--- config.mk ---
export PLATFORM = asap7
export DESIGN_NAME = adv7393_line_scheduler
export DESIGN_NICKNAME = d
export VERILOG_FILES = /design/src/rtl/adv7393_line_scheduler.sv
export SDC_FILE = /design/constraint.sdc
export NUM_CORES = 1
export LEC_CHECK = 0
export ABC_AREA = 1
export BUFFER_PORTS_ARGS = -buffer_cell BUFx2_ASAP7_75t_R
export CORE_MARGIN = 1
export CORE_UTILIZATION = 35
export CORNER = TC
export DETAILED_ROUTE_END_ITERATION = 7
export GPL_ROUTABILITY_DRIVEN = 0
export PLACE_DENSITY = 0.6
export SETUP_SLACK_MARGIN = 20.0
export SLEW_MARGIN = 20
export SYNTH_ARGS = -nofsm -noshare
export SYNTH_HDL_FRONTEND = slang
export SYNTH_SLANG_ARGS = --single-unit
--- constraint.sdc ---
# times in ps, capacitances in fF
create_clock -name clk -period 490 [get_ports clk]
set_input_delay 24.5 -clock clk [delete_from_list [all_inputs] [get_ports clk]]
set_output_delay 24.5 -clock clk [all_outputs]
set_load 2 [all_outputs]
--- src/rtl/adv7393_line_scheduler.sv ---
`default_nettype none
// ============================================================================
// Module   : adv7393_line_scheduler
// Brief    : Ping-pong line fetch scheduler between the AXI read DMA and the
//            ADV7393 pixel interface. Define ADV7393_SCHED_UNDERRUN_CNT_EN to
//            add the saturating underrun_cnt output.
// Revision : 1.0 - initial release
// ============================================================================
module adv7393_line_scheduler #(
    parameter int H_ACTIVE    = 720,
    parameter int V_ACTIVE    = 576,
    parameter int LINE_STRIDE = 1440
) (
    input  logic        clk,
    input  logic        reset,
    input  logic        enable,
    input  logic        frame_start,
    input  logic [31:0] fb_base,
    output logic        dma_cmd_valid,
    input  logic        dma_cmd_ready,
    output logic [31:0] dma_cmd_addr,
    output logic [15:0] dma_cmd_len,
    output logic        dma_cmd_buf,
    input  logic        dma_done,
    output logic        line_ready,
    output logic        rd_sel,
    input  logic        line_consumed,
    output logic        frame_done,
    output logic        underrun,
    input  logic        underrun_clr,
`ifdef ADV7393_SCHED_UNDERRUN_CNT_EN
    output logic [15:0] underrun_cnt,
`endif
    output logic        busy
);

    localparam logic [15:0] c_dma_len = 16'(H_ACTIVE * 2);
    localparam logic [31:0] c_stride  = 32'(LINE_STRIDE);
    localparam int          c_idx_w   = $clog2(V_ACTIVE + 1);
    localparam logic [c_idx_w-1:0] c_v_active = c_idx_w'(V_ACTIVE);

    typedef enum logic [2:0] {
        ST_IDLE      = 3'd0,
        ST_ARMED     = 3'd1,
        ST_ISSUE     = 3'd2,
        ST_WAIT_DONE = 3'd3,
        ST_FLUSH     = 3'd4
    } state_t;

    typedef enum logic [1:0] {
        BUF_EMPTY   = 2'd0,
        BUF_FILLING = 2'd1,
        BUF_FULL    = 2'd2
    } buf_state_t;

    state_t             state_q, state_d;
    buf_state_t         buf_q [2];
    buf_state_t         buf_d [2];
    logic [31:0]        addr_q, addr_d;
    logic [c_idx_w-1:0] line_idx_q, line_idx_d;
    logic               wr_sel_q, wr_sel_d;
    logic               rd_sel_q, rd_sel_d;
    logic               dma_cmd_valid_q, dma_cmd_valid_d;
    logic               line_ready_q, line_ready_d;
    logic               frame_done_q, frame_done_d;
    logic               underrun_q, underrun_d;
    logic               busy_q, busy_d;
    logic               w_accept, w_consume, w_underrun_ev, w_clear, w_go_idle;

    always_comb begin
        state_d       = state_q;
        addr_d        = addr_q;
        line_idx_d    = line_idx_q;
        wr_sel_d      = wr_sel_q;
        rd_sel_d      = rd_sel_q;
        buf_d         = buf_q;
        underrun_d    = underrun_q;
        frame_done_d  = 1'b0;
        w_accept      = dma_cmd_valid_q & dma_cmd_ready;
        w_consume     = line_consumed & line_ready_q;
        w_underrun_ev = line_consumed & ~line_ready_q;
        w_clear       = 1'b0;
        w_go_idle     = 1'b0;

        if (w_consume) begin
            buf_d[rd_sel_q] = BUF_EMPTY;
            rd_sel_d        = ~rd_sel_q;
        end

        if (w_underrun_ev) begin
            underrun_d = 1'b1;
        end else if (underrun_clr) begin
            underrun_d = 1'b0;
        end

        case (state_q)
            ST_IDLE: begin
                if (enable) state_d = ST_ARMED;
            end
            ST_ARMED: begin
                if (!enable) begin
                    state_d = ST_IDLE;
                end else if (frame_start) begin
                    addr_d  = fb_base;
                    w_clear = 1'b1;
                end
            end
            ST_ISSUE: begin
                // A handshake completes even if enable drops or a restart
                // arrives in the same cycle: the DMA now owns that command.
                if (w_accept) begin
                    buf_d[wr_sel_q] = BUF_FILLING;
                    wr_sel_d        = ~wr_sel_q;
                    addr_d          = addr_q + c_stride;
                    line_idx_d      = line_idx_q + c_idx_w'(1);
                    state_d         = ST_WAIT_DONE;
                    if (enable && frame_start) begin
                        addr_d  = fb_base;
                        state_d = ST_FLUSH;
                    end
                end else if (!enable) begin
                    w_go_idle = 1'b1;
                end else if (frame_start) begin
                    addr_d  = fb_base;
                    w_clear = 1'b1;
                end
            end
            ST_WAIT_DONE: begin
                if (dma_done) begin
                    buf_d[~wr_sel_q] = BUF_FULL;
                    state_d          = ST_ISSUE;
                    if (!enable) begin
                        w_go_idle = 1'b1;
                    end else if (frame_start) begin
                        addr_d  = fb_base;
                        w_clear = 1'b1;
                    end
                end else if (enable && frame_start) begin
                    addr_d  = fb_base;
                    state_d = ST_FLUSH;
                end
            end
            ST_FLUSH: begin
                // New base was latched on entry; later frame_starts are absorbed.
                if (dma_done) begin
                    if (!enable) w_go_idle = 1'b1;
                    else         w_clear   = 1'b1;
                end
            end
            default: state_d = ST_IDLE;
        endcase

        if (w_clear || w_go_idle) begin
            buf_d[0]   = BUF_EMPTY;
            buf_d[1]   = BUF_EMPTY;
            wr_sel_d   = 1'b0;
            rd_sel_d   = 1'b0;
            line_idx_d = '0;
            state_d    = w_go_idle ? ST_IDLE : ST_ISSUE;
        end

        // Frame end is evaluated on next-state values so frame_done lands
        // one cycle after the final consume.
        if ((state_d == ST_ISSUE) && (line_idx_d == c_v_active) &&
            (buf_d[0] == BUF_EMPTY) && (buf_d[1] == BUF_EMPTY)) begin
            state_d      = ST_ARMED;
            frame_done_d = 1'b1;
        end

        dma_cmd_valid_d = (state_d == ST_ISSUE) && (line_idx_d < c_v_active) &&
                          (buf_d[wr_sel_d] == BUF_EMPTY);
        line_ready_d    = (buf_d[rd_sel_d] == BUF_FULL);
        busy_d          = (state_d != ST_IDLE);
    end

    always_ff @(posedge clk) begin
        if (!reset) begin
            state_q         <= ST_IDLE;
            buf_q[0]        <= BUF_EMPTY;
            buf_q[1]        <= BUF_EMPTY;
            addr_q          <= '0;
            line_idx_q      <= '0;
            wr_sel_q        <= 1'b0;
            rd_sel_q        <= 1'b0;
            dma_cmd_valid_q <= 1'b0;
            line_ready_q    <= 1'b0;
            frame_done_q    <= 1'b0;
            underrun_q      <= 1'b0;
            busy_q          <= 1'b0;
        end else begin
            state_q         <= state_d;
            buf_q           <= buf_d;
            addr_q          <= addr_d;
            line_idx_q      <= line_idx_d;
            wr_sel_q        <= wr_sel_d;
            rd_sel_q        <= rd_sel_d;
            dma_cmd_valid_q <= dma_cmd_valid_d;
            line_ready_q    <= line_ready_d;
            frame_done_q    <= frame_done_d;
            underrun_q      <= underrun_d;
            busy_q          <= busy_d;
        end
    end

`ifdef ADV7393_SCHED_UNDERRUN_CNT_EN
    logic [15:0] underrun_cnt_q, underrun_cnt_d;

    always_comb begin
        underrun_cnt_d = underrun_cnt_q;
        if (w_underrun_ev) begin
            if (underrun_clr)        underrun_cnt_d = 16'd1;
            else if (~&underrun_cnt_q) underrun_cnt_d = underrun_cnt_q + 16'd1;
        end else if (underrun_clr) begin
            underrun_cnt_d = '0;
        end
    end

    always_ff @(posedge clk) begin
        if (!reset) underrun_cnt_q <= '0;
        else        underrun_cnt_q <= underrun_cnt_d;
    end

    assign underrun_cnt = underrun_cnt_q;
`endif

    assign dma_cmd_valid = dma_cmd_valid_q;
    assign dma_cmd_addr  = addr_q;
    assign dma_cmd_len   = c_dma_len;
    assign dma_cmd_buf   = wr_sel_q;
    assign line_ready    = line_ready_q;
    assign rd_sel        = rd_sel_q;
    assign frame_done    = frame_done_q;
    assign underrun      = underrun_q;
    assign busy          = busy_q;

endmodule
`default_nettype wire

# --- Word-level counts from Yosys, hierarchy flattened ---
# Cells that the tools add are included.
classes:
  add_sub_neg: 2
  order_cmp: 9
  eq_ne: 9
  mux: 56
  bitwise: 19
  reduce_logical: 19
op_table:
  columns: ["cell", "n"]
  rows:
  - ["2-to-1 mux 32 bit", 6]
  - ["case mux 32 bit (3 select lines)", 1]
  - ["adder 32 x 11 -> 32 bit (second input constant)", 1]
  - ["2-to-1 mux 10 bit", 3]
  - ["2-to-1 mux 3 bit", 8]
  - ["2-to-1 mux 2 bit", 10]
  - ["2-to-1 mux 1 bit", 17]
  - ["2-to-1 mux 4 bit", 4]
  - ["case mux 3 bit (5 select lines)", 1]
  - ["equality test 3 x 2 -> 1 bit (second input constant)", 4]
  - ["adder 10 x 1 -> 10 bit (second input constant)", 1]
  - ["equality test 10 bit (second input constant)", 1]
  - ["greater-or-equal comparator 2 bit (second input constant)", 5]
  - ["< comparator 10 bit (second input constant)", 1]
  - ["inverter 1 -> 2 bit", 5]
  - ["logical AND 1 bit", 9]
  - ["case mux 4 bit (2 select lines)", 1]
  - ["demux 2 bit (select 1 bit)", 3]
  - ["logical NOT 2 bit", 3]
  - ["< comparator 2 x 1 -> 1 bit (second input constant)", 3]
  - ["nonzero test 3 bit", 2]
  - ["AND 2 bit", 2]
  - ["AND 4 bit", 1]
  - ["inverter 2 bit", 2]
  - ["15 further kinds", 20]
totals:
  ff_bits: 56
  inputBits: 40
  output_inout_bits: 55
  elab_cells: 126

# --- Logic depth before layout (Yosys ltp) ---
# Gate-level depths: netlist of the first run.
logic_depth:
  depth_word: 19
  depth_mapped: 13
  ltp_nobuf: 13

# --- Worst setup path before layout of the first run ---
# Ideal clock, no wire load.
synth_path:
  kind: "reg-to-reg"
  from: "register state_q[1]"
  to: "register dma_cmd_valid_q (netlist: dma_cmd_valid)"
  setup_time_ps: 21.1
  t_arrival_ps: 312.8
  path_slack_ps: 156.2
  path_stages_with_launch: 14
  n_path_buf: 1
  synth_period_minus_slack_ps: 333.8
  cell_sequence: "DFFHQNx1 > BUFx12f > INVx4 > NAND3x2 > NOR2x2 > NAND2x2 > NAND2x2 > OAI21x1 > INVx2 > NAND2x1 > NOR2x1 > NAND2x2 > OAI21x1 > NOR3x1"
synth_between:
  elab_chain_len: 13
synth_rtl:
  columns: ["item", "line_no", "rtl"]
  rows:
  - ["start: declaration", "56", "state_t state_q, state_d;"]
  - ["start signal: assignment", "191", "state_q <= state_d;"]
  - ["equality test 3 bit / equality test 3 x 2 -> 1 bit (equally long branches)", "96", "case (state_q)"]
  - ["OR reduction 2 bit (no line)", null, null]
  - ["case mux 1 bit (2 select lines)", "96", null]
  - ["logical OR 1 bit / 2-to-1 mux 2 bit (equally long branches)", "153, 159", null]
  - ["2-to-1 mux 10 bit / 2-to-1 mux 3 bit (equally long branches)", "153", "if (w_clear || w_go_idle) begin"]
  - ["equality test 10 bit / equality test 3 x 2 -> 1 bit (equally long branches)", "164", "if ((state_d == ST_ISSUE) && (line_idx_d == c_v_active) &&"]
  - ["logical AND 1 bit (2 in series)", "164", null]
  - ["logical AND 1 bit", "165", "(buf_d[0] == BUF_EMPTY) && (buf_d[1] == BUF_EMPTY)) begin"]
  - ["2-to-1 mux 3 bit", "164", null]
  - ["equality test 3 x 2 -> 1 bit", "170", "dma_cmd_valid_d = (state_d == ST_ISSUE) && (line_idx_d < c_v_active) &&"]
  - ["logical AND 1 bit", "170", null]
  - ["logical AND 1 bit (*)", "170", null]
  - ["end signal: assignment", "197", "dma_cmd_valid_q <= dma_cmd_valid_d;"]
  - ["end: declaration", "63", "logic dma_cmd_valid_q, dma_cmd_valid_d;"]
# Every way passes the cells marked *; elsewhere a longest branch is shown, timed or not. The select of a mux whose other input is x is not followed.
# A chain may end at the register's enable or synchronous reset.

# --- Worst setup path in the final report of the first run ---
layout_path:
  from: "register state_q[1]"
  to: "register addr_q[12] (netlist: dma_cmd_addr[12])"
layout_between:
  elab_chain_len: 3
layout_rtl:
  columns: ["item", "line_no", "rtl"]
  rows:
  - ["equality test 3 x 2 -> 1 bit / equality test 3 x 1 -> 1 bit (equally long branches)", "96", null]
  - ["inequality test 3 bit (no line) / nonzero test 3 bit (equally long branches)", null, null]
  - ["AND reduction 2 bit (no line)", null, null]
  - ["end signal: assignment", "193", "addr_q <= addr_d;"]
  - ["end: declaration", "59", "logic [31:0] addr_q, addr_d;"]
# Several ways; a longest one is shown, not always the timed one.

==> results.json, run 1 <==
{
  "end_kind": "register",
  "synth_cell_types": 40,
  "slew_violations": 0,
  "m3_wirelength_um": 762,
  "dr.pass1.iters": 4,
  "cts_resized": 0,
  "slew_headroom_pct": 52.0,
  "highest_layer": "M5",
  "wire_per_inst_um": 2.02,
  "clkPwrFrac_pct": 24.1,
  "async_reset_ff_share_pct": 0,
  "synth_cells": 605,
  "worst_slew_pin_slew_ps": 154,
  "n_antenna_cell": 0,
  "setup.worst_path.class": "reg -> reg",
  "arrival_ps": 467,
  "nets": 721,
  "total_power_uw": 327,
  "p_seq_share_pct": 46.5,
  "port_buffers": 78,
  "drive_gt1_share_pct": 31.5,
  "grt_setup_unrepaired": "false",
  "netlist_area_sq_um": 67.5,
  "overflow": 0,
  "num_rows": 51,
  "p_switching_uw": 111,
  "seq_area_frac_synth_pct": 24.2,
  "num_vias": 5411,
  "synthTopCellsByArea": "DFFHQNx1, AO21x1, NOR2x1",
  "cts_tree": "built",
  "min_period_ps": 415,
  "skew_ps": 4.34,
  "timing.final.crit_share_pct": 84.8,
  "yosysTopAreaCellShare_pct": 24.2,
  "avgSynthCellArea_sq_um": 0.112,
  "crit_required_ps": 542,
  "ys.flop_type": "DFFHQNx1",
  "cts_buffers": 5,
  "grt_max_degree": 40,
  "clock_latency_ps": 63,
  "cts.clk_slew.worst_paths_ps": 34,
  "clock_sinks": 56,
  "crit_start": "state_q[1]",
  "fin_setup_tns_ps": 0,
  "r2r-start": "state_q[1]",
  "setup_viol": 0,
  "internal_power_uw": 216,
  "postPlaceCellArea_sq_um": 73.8,
  "crit_path_start_kind": "register",
  "die_h_um": 15.9,
  "drc": 0,
  "p_leak_uw": 0.0678,
  "cts_setup_buffers": 0,
  "hold_depth": 4,
  "cts_root_buf": "BUFx4",
  "timing.fmax_mhz": 2410,
  "synthTopCellsByCount": "INVx1, AO21x1, DFFHQNx1",
  "layout_setup_ws_ps": 74.6,
  "die_area_sq_um": 252,
  "cts.path.max_buffers": 2,
  "worstPathMaxFanout": 16,
  "syn2layout_area_growth_pct": 12.3,
  "netSwitchingFraction_pct": 34.0,
  "pre_cts_ws_ps": 77.5,
  "grt_use_total_pct": 7.69,
  "grt_pass1_wl_mm": 2.51,
  "cellPowerDensity_nw_per_um2": 4320,
  "ys_ff_latch": 56,
  "io_pins": 95,
  "final_area_sq_um": 75.8,
  "drt_iter0_drc": 80,
  "hold_viol_final": 0,
  "yosys_warnings": 1,
  "drv_cap": 0,
  "core-area_sq_um": 190,
  "avgViaCountPerCell": 6.90,
  "htree_levels": 2,
  "routed_wl_mm": 1.58,
  "synth_area_leader_cell": "DFFHQNx1",
  "grt_pass1_vias": 5230,
  "worstHoldStart": "fb_base[31]",
  "ir_drop_mv": 1.74,
  "postRouteAntennaNets": 0,
  "reg2reg_depth": 11,
  "worstHoldPathType": "in -> reg",
  "yosysMostFrequentCell": "INVx1",
  "combPwrFrac_pct": 29.4,
  "start_util_pct": 35.5,
  "status": "complete, no violations",
  "post-dp-hpwl_mm": 1.21,
  "wl_m4_um": 116,
  "die_w_um": 15.9,
  "wl_m2_um": 641
}
critical path, stage by stage, from the launching register on:
cell      delay (ps)
DFFHQNx1         105
NOR2x2            34
NAND2x2           28
NOR2x1            21
BUFx3             38
NOR2x1            33
AND2x2            34
NOR2x2            20
INVx2             22
AO22x1            25
OA21x2            21
OA21x2            21
timing repair:
item / CTS / global route
setup endpoints to repair: 0 / 0
hold buffers: 13 / 1
endpoints found under the hold margin: 10 / 1
per-stage QoR:
step                      std cells  hold WS, ps  util (%)
final                           784         2.23      39.8
after floorplan                 619         29.1         -
after global placement          762         55.5      38.8
after CTS                       783        0.955      39.8
after global routing            784         1.46      39.8
after detailed placement        762         56.6      38.8
flip-flops by register name (all words and copies together), names as in the netlist:
signal and cells:
line_ready 1, dma_cmd_valid 1, busy 1, frame_done 1, rd_sel 1, underrun 1, dma_cmd_addr 32, state_q 3
dma_cmd_buf 1, line_idx_q 10, buf_q 4
placed cells by master, fill, tap and decap left out, types with 12 or more instances in the layout:
master    instances
OA21x2           40
OAI21x1          28
BUFx2            92
AND2x2           28
AOI21x1          32
AND3x1           35
AO21x1           58
INVx1            83
DFFHQNx1         56
TIELOx1          12
NAND2x1          40
NOR2x1           55
layout make-up:
cell class / instances / area, sq um
tap: 102 / 2.97
inverter: 92 / 4.21
clock buffer: 6 / 0.714
sequential: 56 / 16.3
clock inverter: 2 / 0.219
timing repair buffer: 99 / 7.32
multi-input combinational: 411 / 43.3
fill: 973 / 115
tie: 16 / 0.700
metal layers:
metal | global-route usage (%) | vias to the layer above
M7 | 0 | -
M2 | 17.4 | 2923
M3 | 15.7 | 280
M1 | - | 2143
M5 | 2.12 | 0
M6 | 0 | 0
M4 | 2.03 | 65
power groups by stage:
stage	Combinational, uW	Clock, uW	Sequential (uW)
after floorplan	79.6	0	156
after global placement	93.3	0	158
after detailed placement	94.2	0	158
after CTS	96.2	80.1	152
after global routing	101	83.7	153
final	96.3	78.9	152
cells by family (layout without fill, tap and decap cells):
family,count (synthesis),after routing,synth area share [%]
and+or+nand+nor,210,210,30.8
AOI/OAI and AO/OA,193,193,31.4
buffers and inverters,136,199,11.5
DFF,56,56,24.2
xor gates and xnor gates,8,8,1.90
other,2,16,0.130
path summary, 6_finish.rpt:
check / to / slack [ps]
hold reg to reg: dma_cmd_addr[9] / 70
hold / removal: dma_cmd_addr[31] / 2
setup / recovery: dma_cmd_addr[12] / 75
setup reg to reg: dma_cmd_addr[12] / 75
No activity file was read; power rests on OpenSTA's default activity.
==> run 2, diff against run 1 <==
Clock period 490 ps to 400 ps, I/O delays scaled along.
==> run 2 against run 1 <==
  * First-iteration DRC count up 36%
  * Clock-buffer cell count increased by 1
  * Combinational power up 28%
  * Sequential cell count is the same
  * Via count is 1.3% higher
  * Hold slack better by 0.26 ps
  * Critical endpoint is now dma_cmd_addr[25]
==> results.json, run 2 (synthesized netlist as in run 1, its figures left out) <==
{
  "cts_buffers": 5,
  "cts_tree": "built",
  "worstPathMaxFanout": 10,
  "postPlaceCellArea_sq_um": 74.7,
  "core-area_sq_um": 190,
  "p_leak_uw": 0.0722,
  "layout_commonest_cell": "BUFx2",
  "min_period_ps": 367,
  "start_util_pct": 35.5,
  "grt_pass1_vias": 5362,
  "clock_sinks": 56,
  "layout_setup_ws_ps": 32.8,
  "cts.clk_slew.worst_paths_ps": 32,
  "fin_setup_tns_ps": 0,
  "setup.worst_path.class": "reg -> reg",
  "num_vias": 5481,
  "slew_headroom_pct": 52.3,
  "worst_slew_pin_slew_ps": 153,
  "drive_gt1_share_pct": 34.4,
  "num_rows": 51,
  "cellPowerDensity_nw_per_um2": 5350,
  "fill_cells": 998,
  "mostFrequentLayoutCells": "BUFx2, INVx1, AO21x1",
  "status": "complete, no violations",
  "slew_violations": 0,
  "overflow": 0,
  "nets": 746,
  "worstHoldPathType": "in -> reg",
  "drv_cap": 0,
  "skew_ps": 4.41,
  "grt_max_degree": 41,
  "clock_latency_ps": 63,
  "die_h_um": 15.9,
  "grt_setup_unrepaired": "true",
  "io_pins": 95,
  "die_w_um": 15.9,
  "final_area_sq_um": 78.2,
  "arrival_ps": 419,
  "cts_root_buf": "BUFx4",
  "end_kind": "register",
  "drc": 0,
  "grt_pass1_wl_mm": 2.57,
  "ir_drop_mv": 1.86,
  "die_area_sq_um": 252,
  "pre_cts_ws_ps": 22.7,
  "n_antenna_cell": 0,
  "timing.fmax_mhz": 2720,
  "avgViaCountPerCell": 6.78,
  "post-dp-hpwl_mm": 1.24,
  "grt_use_total_pct": 7.85,
  "postRouteAntennaNets": 0,
  "timing.final.crit_share_pct": 91.8,
  "syn2layout_area_growth_pct": 15.8,
  "routed_wl_mm": 1.61,
  "crit_path_start_kind": "register",
  "hold_viol_final": 0,
  "port_buffers": 78,
  "setup_viol": 0,
  "wire_per_inst_um": 1.99,
  "cts.path.max_buffers": 2,
  "largest_reg_flops": 32,
  "dr.pass1.iters": 4,
  "crit_required_ps": 452,
  "drt_iter0_drc": 109,
  "htree_levels": 2
}
run 2: changes by cell type in the layout (fill, tap and decap cells not counted), moves of 2 or more:
| cell | previous run | this run |
|---|---|---|
| BUFx3 | 7 | 21 |
| DFFHQNx2 | 0 | 3 |
| BUFx6f | 0 | 2 |
| BUFx2 | 92 | 102 |
| DFFHQNx1 | 56 | 53 |
run 2: layout make-up:
type	count	area [sq um]	area share [%]
inverters	92	4.21	5.39
well taps	102	2.97	3.80
tie cells	16	0.700	0.895
clock buffers	7	1.02	1.30
clock inverters	1	0.102	0.130
flip-flops and latches	56	16.4	20.9
repair buffers	124	9.49	12.1
multi-input cells	411	43.3	55.4
run 2: critical path: stages (launching register included):
cell,delay [ps]
DFFHQNx1,72
NOR2x1,26
NOR2x1,24
AO21x1,30
NAND2x1,18
NAND2x1,19
NOR2x1,32
NAND2x1,26
BUFx3,33
OR2x2,26
OAI21x1,11
AOI21x1,13
OA21x2,23
run 2: routing by layer:
layer / track usage [%] / wire length, um
M7: 0 / 0
M6: 0 / 0
M3: 16.1 / 783
M5: 1.79 / 58
M4: 1.96 / 114
M2: 18.2 / 652
run 2: through the flow:
step,instances,util (%),power (uW),hold WS (ps)
after floorplan,619,-,288,24.6
after global placement,771,39.2,310,48.4
after detailed placement,771,39.2,311,48.4
after CTS,797,40.5,419,0.0862
after global routing,809,41.1,432,0.154
final,809,41.1,419,2.50
run 2: power breakdown:
group | internal [uW] | total [uW] | leakage, uW | switching, uW
logic | 54.1 | 123 | 0.0581 | 68.7
registers | 177 | 186 | 0.0125 | 8.88
clock network | 51.8 | 110 | 0.00151 | 58.2
total | 283 | 419 | 0.0722 | 136
run 2: final timing paths:
| check | slack [ps] | cells after the start | from | endpoint |
|---|---|---|---|---|
| setup / recovery | 33 | 12 | dma_cmd_addr[5] | dma_cmd_addr[25] |
| hold reg to reg | 70 | 2 | dma_cmd_addr[9] | dma_cmd_addr[9] |
| setup reg to reg | 33 | 12 | dma_cmd_addr[5] | dma_cmd_addr[25] |
| hold / removal | 2 | 4 | fb_base[29] | dma_cmd_addr[29] |
run 2: repair_timing:
| action | in CTS | in global routing |
|---|---|---|
| setup endpoints to repair | 0 | 15 |
| hold buffers | 18 | 5 |
| setup buffers | 0 | 7 |
| gates resized for setup | 0 | 3 |
| hold endpoints to repair | 13 | 5 |
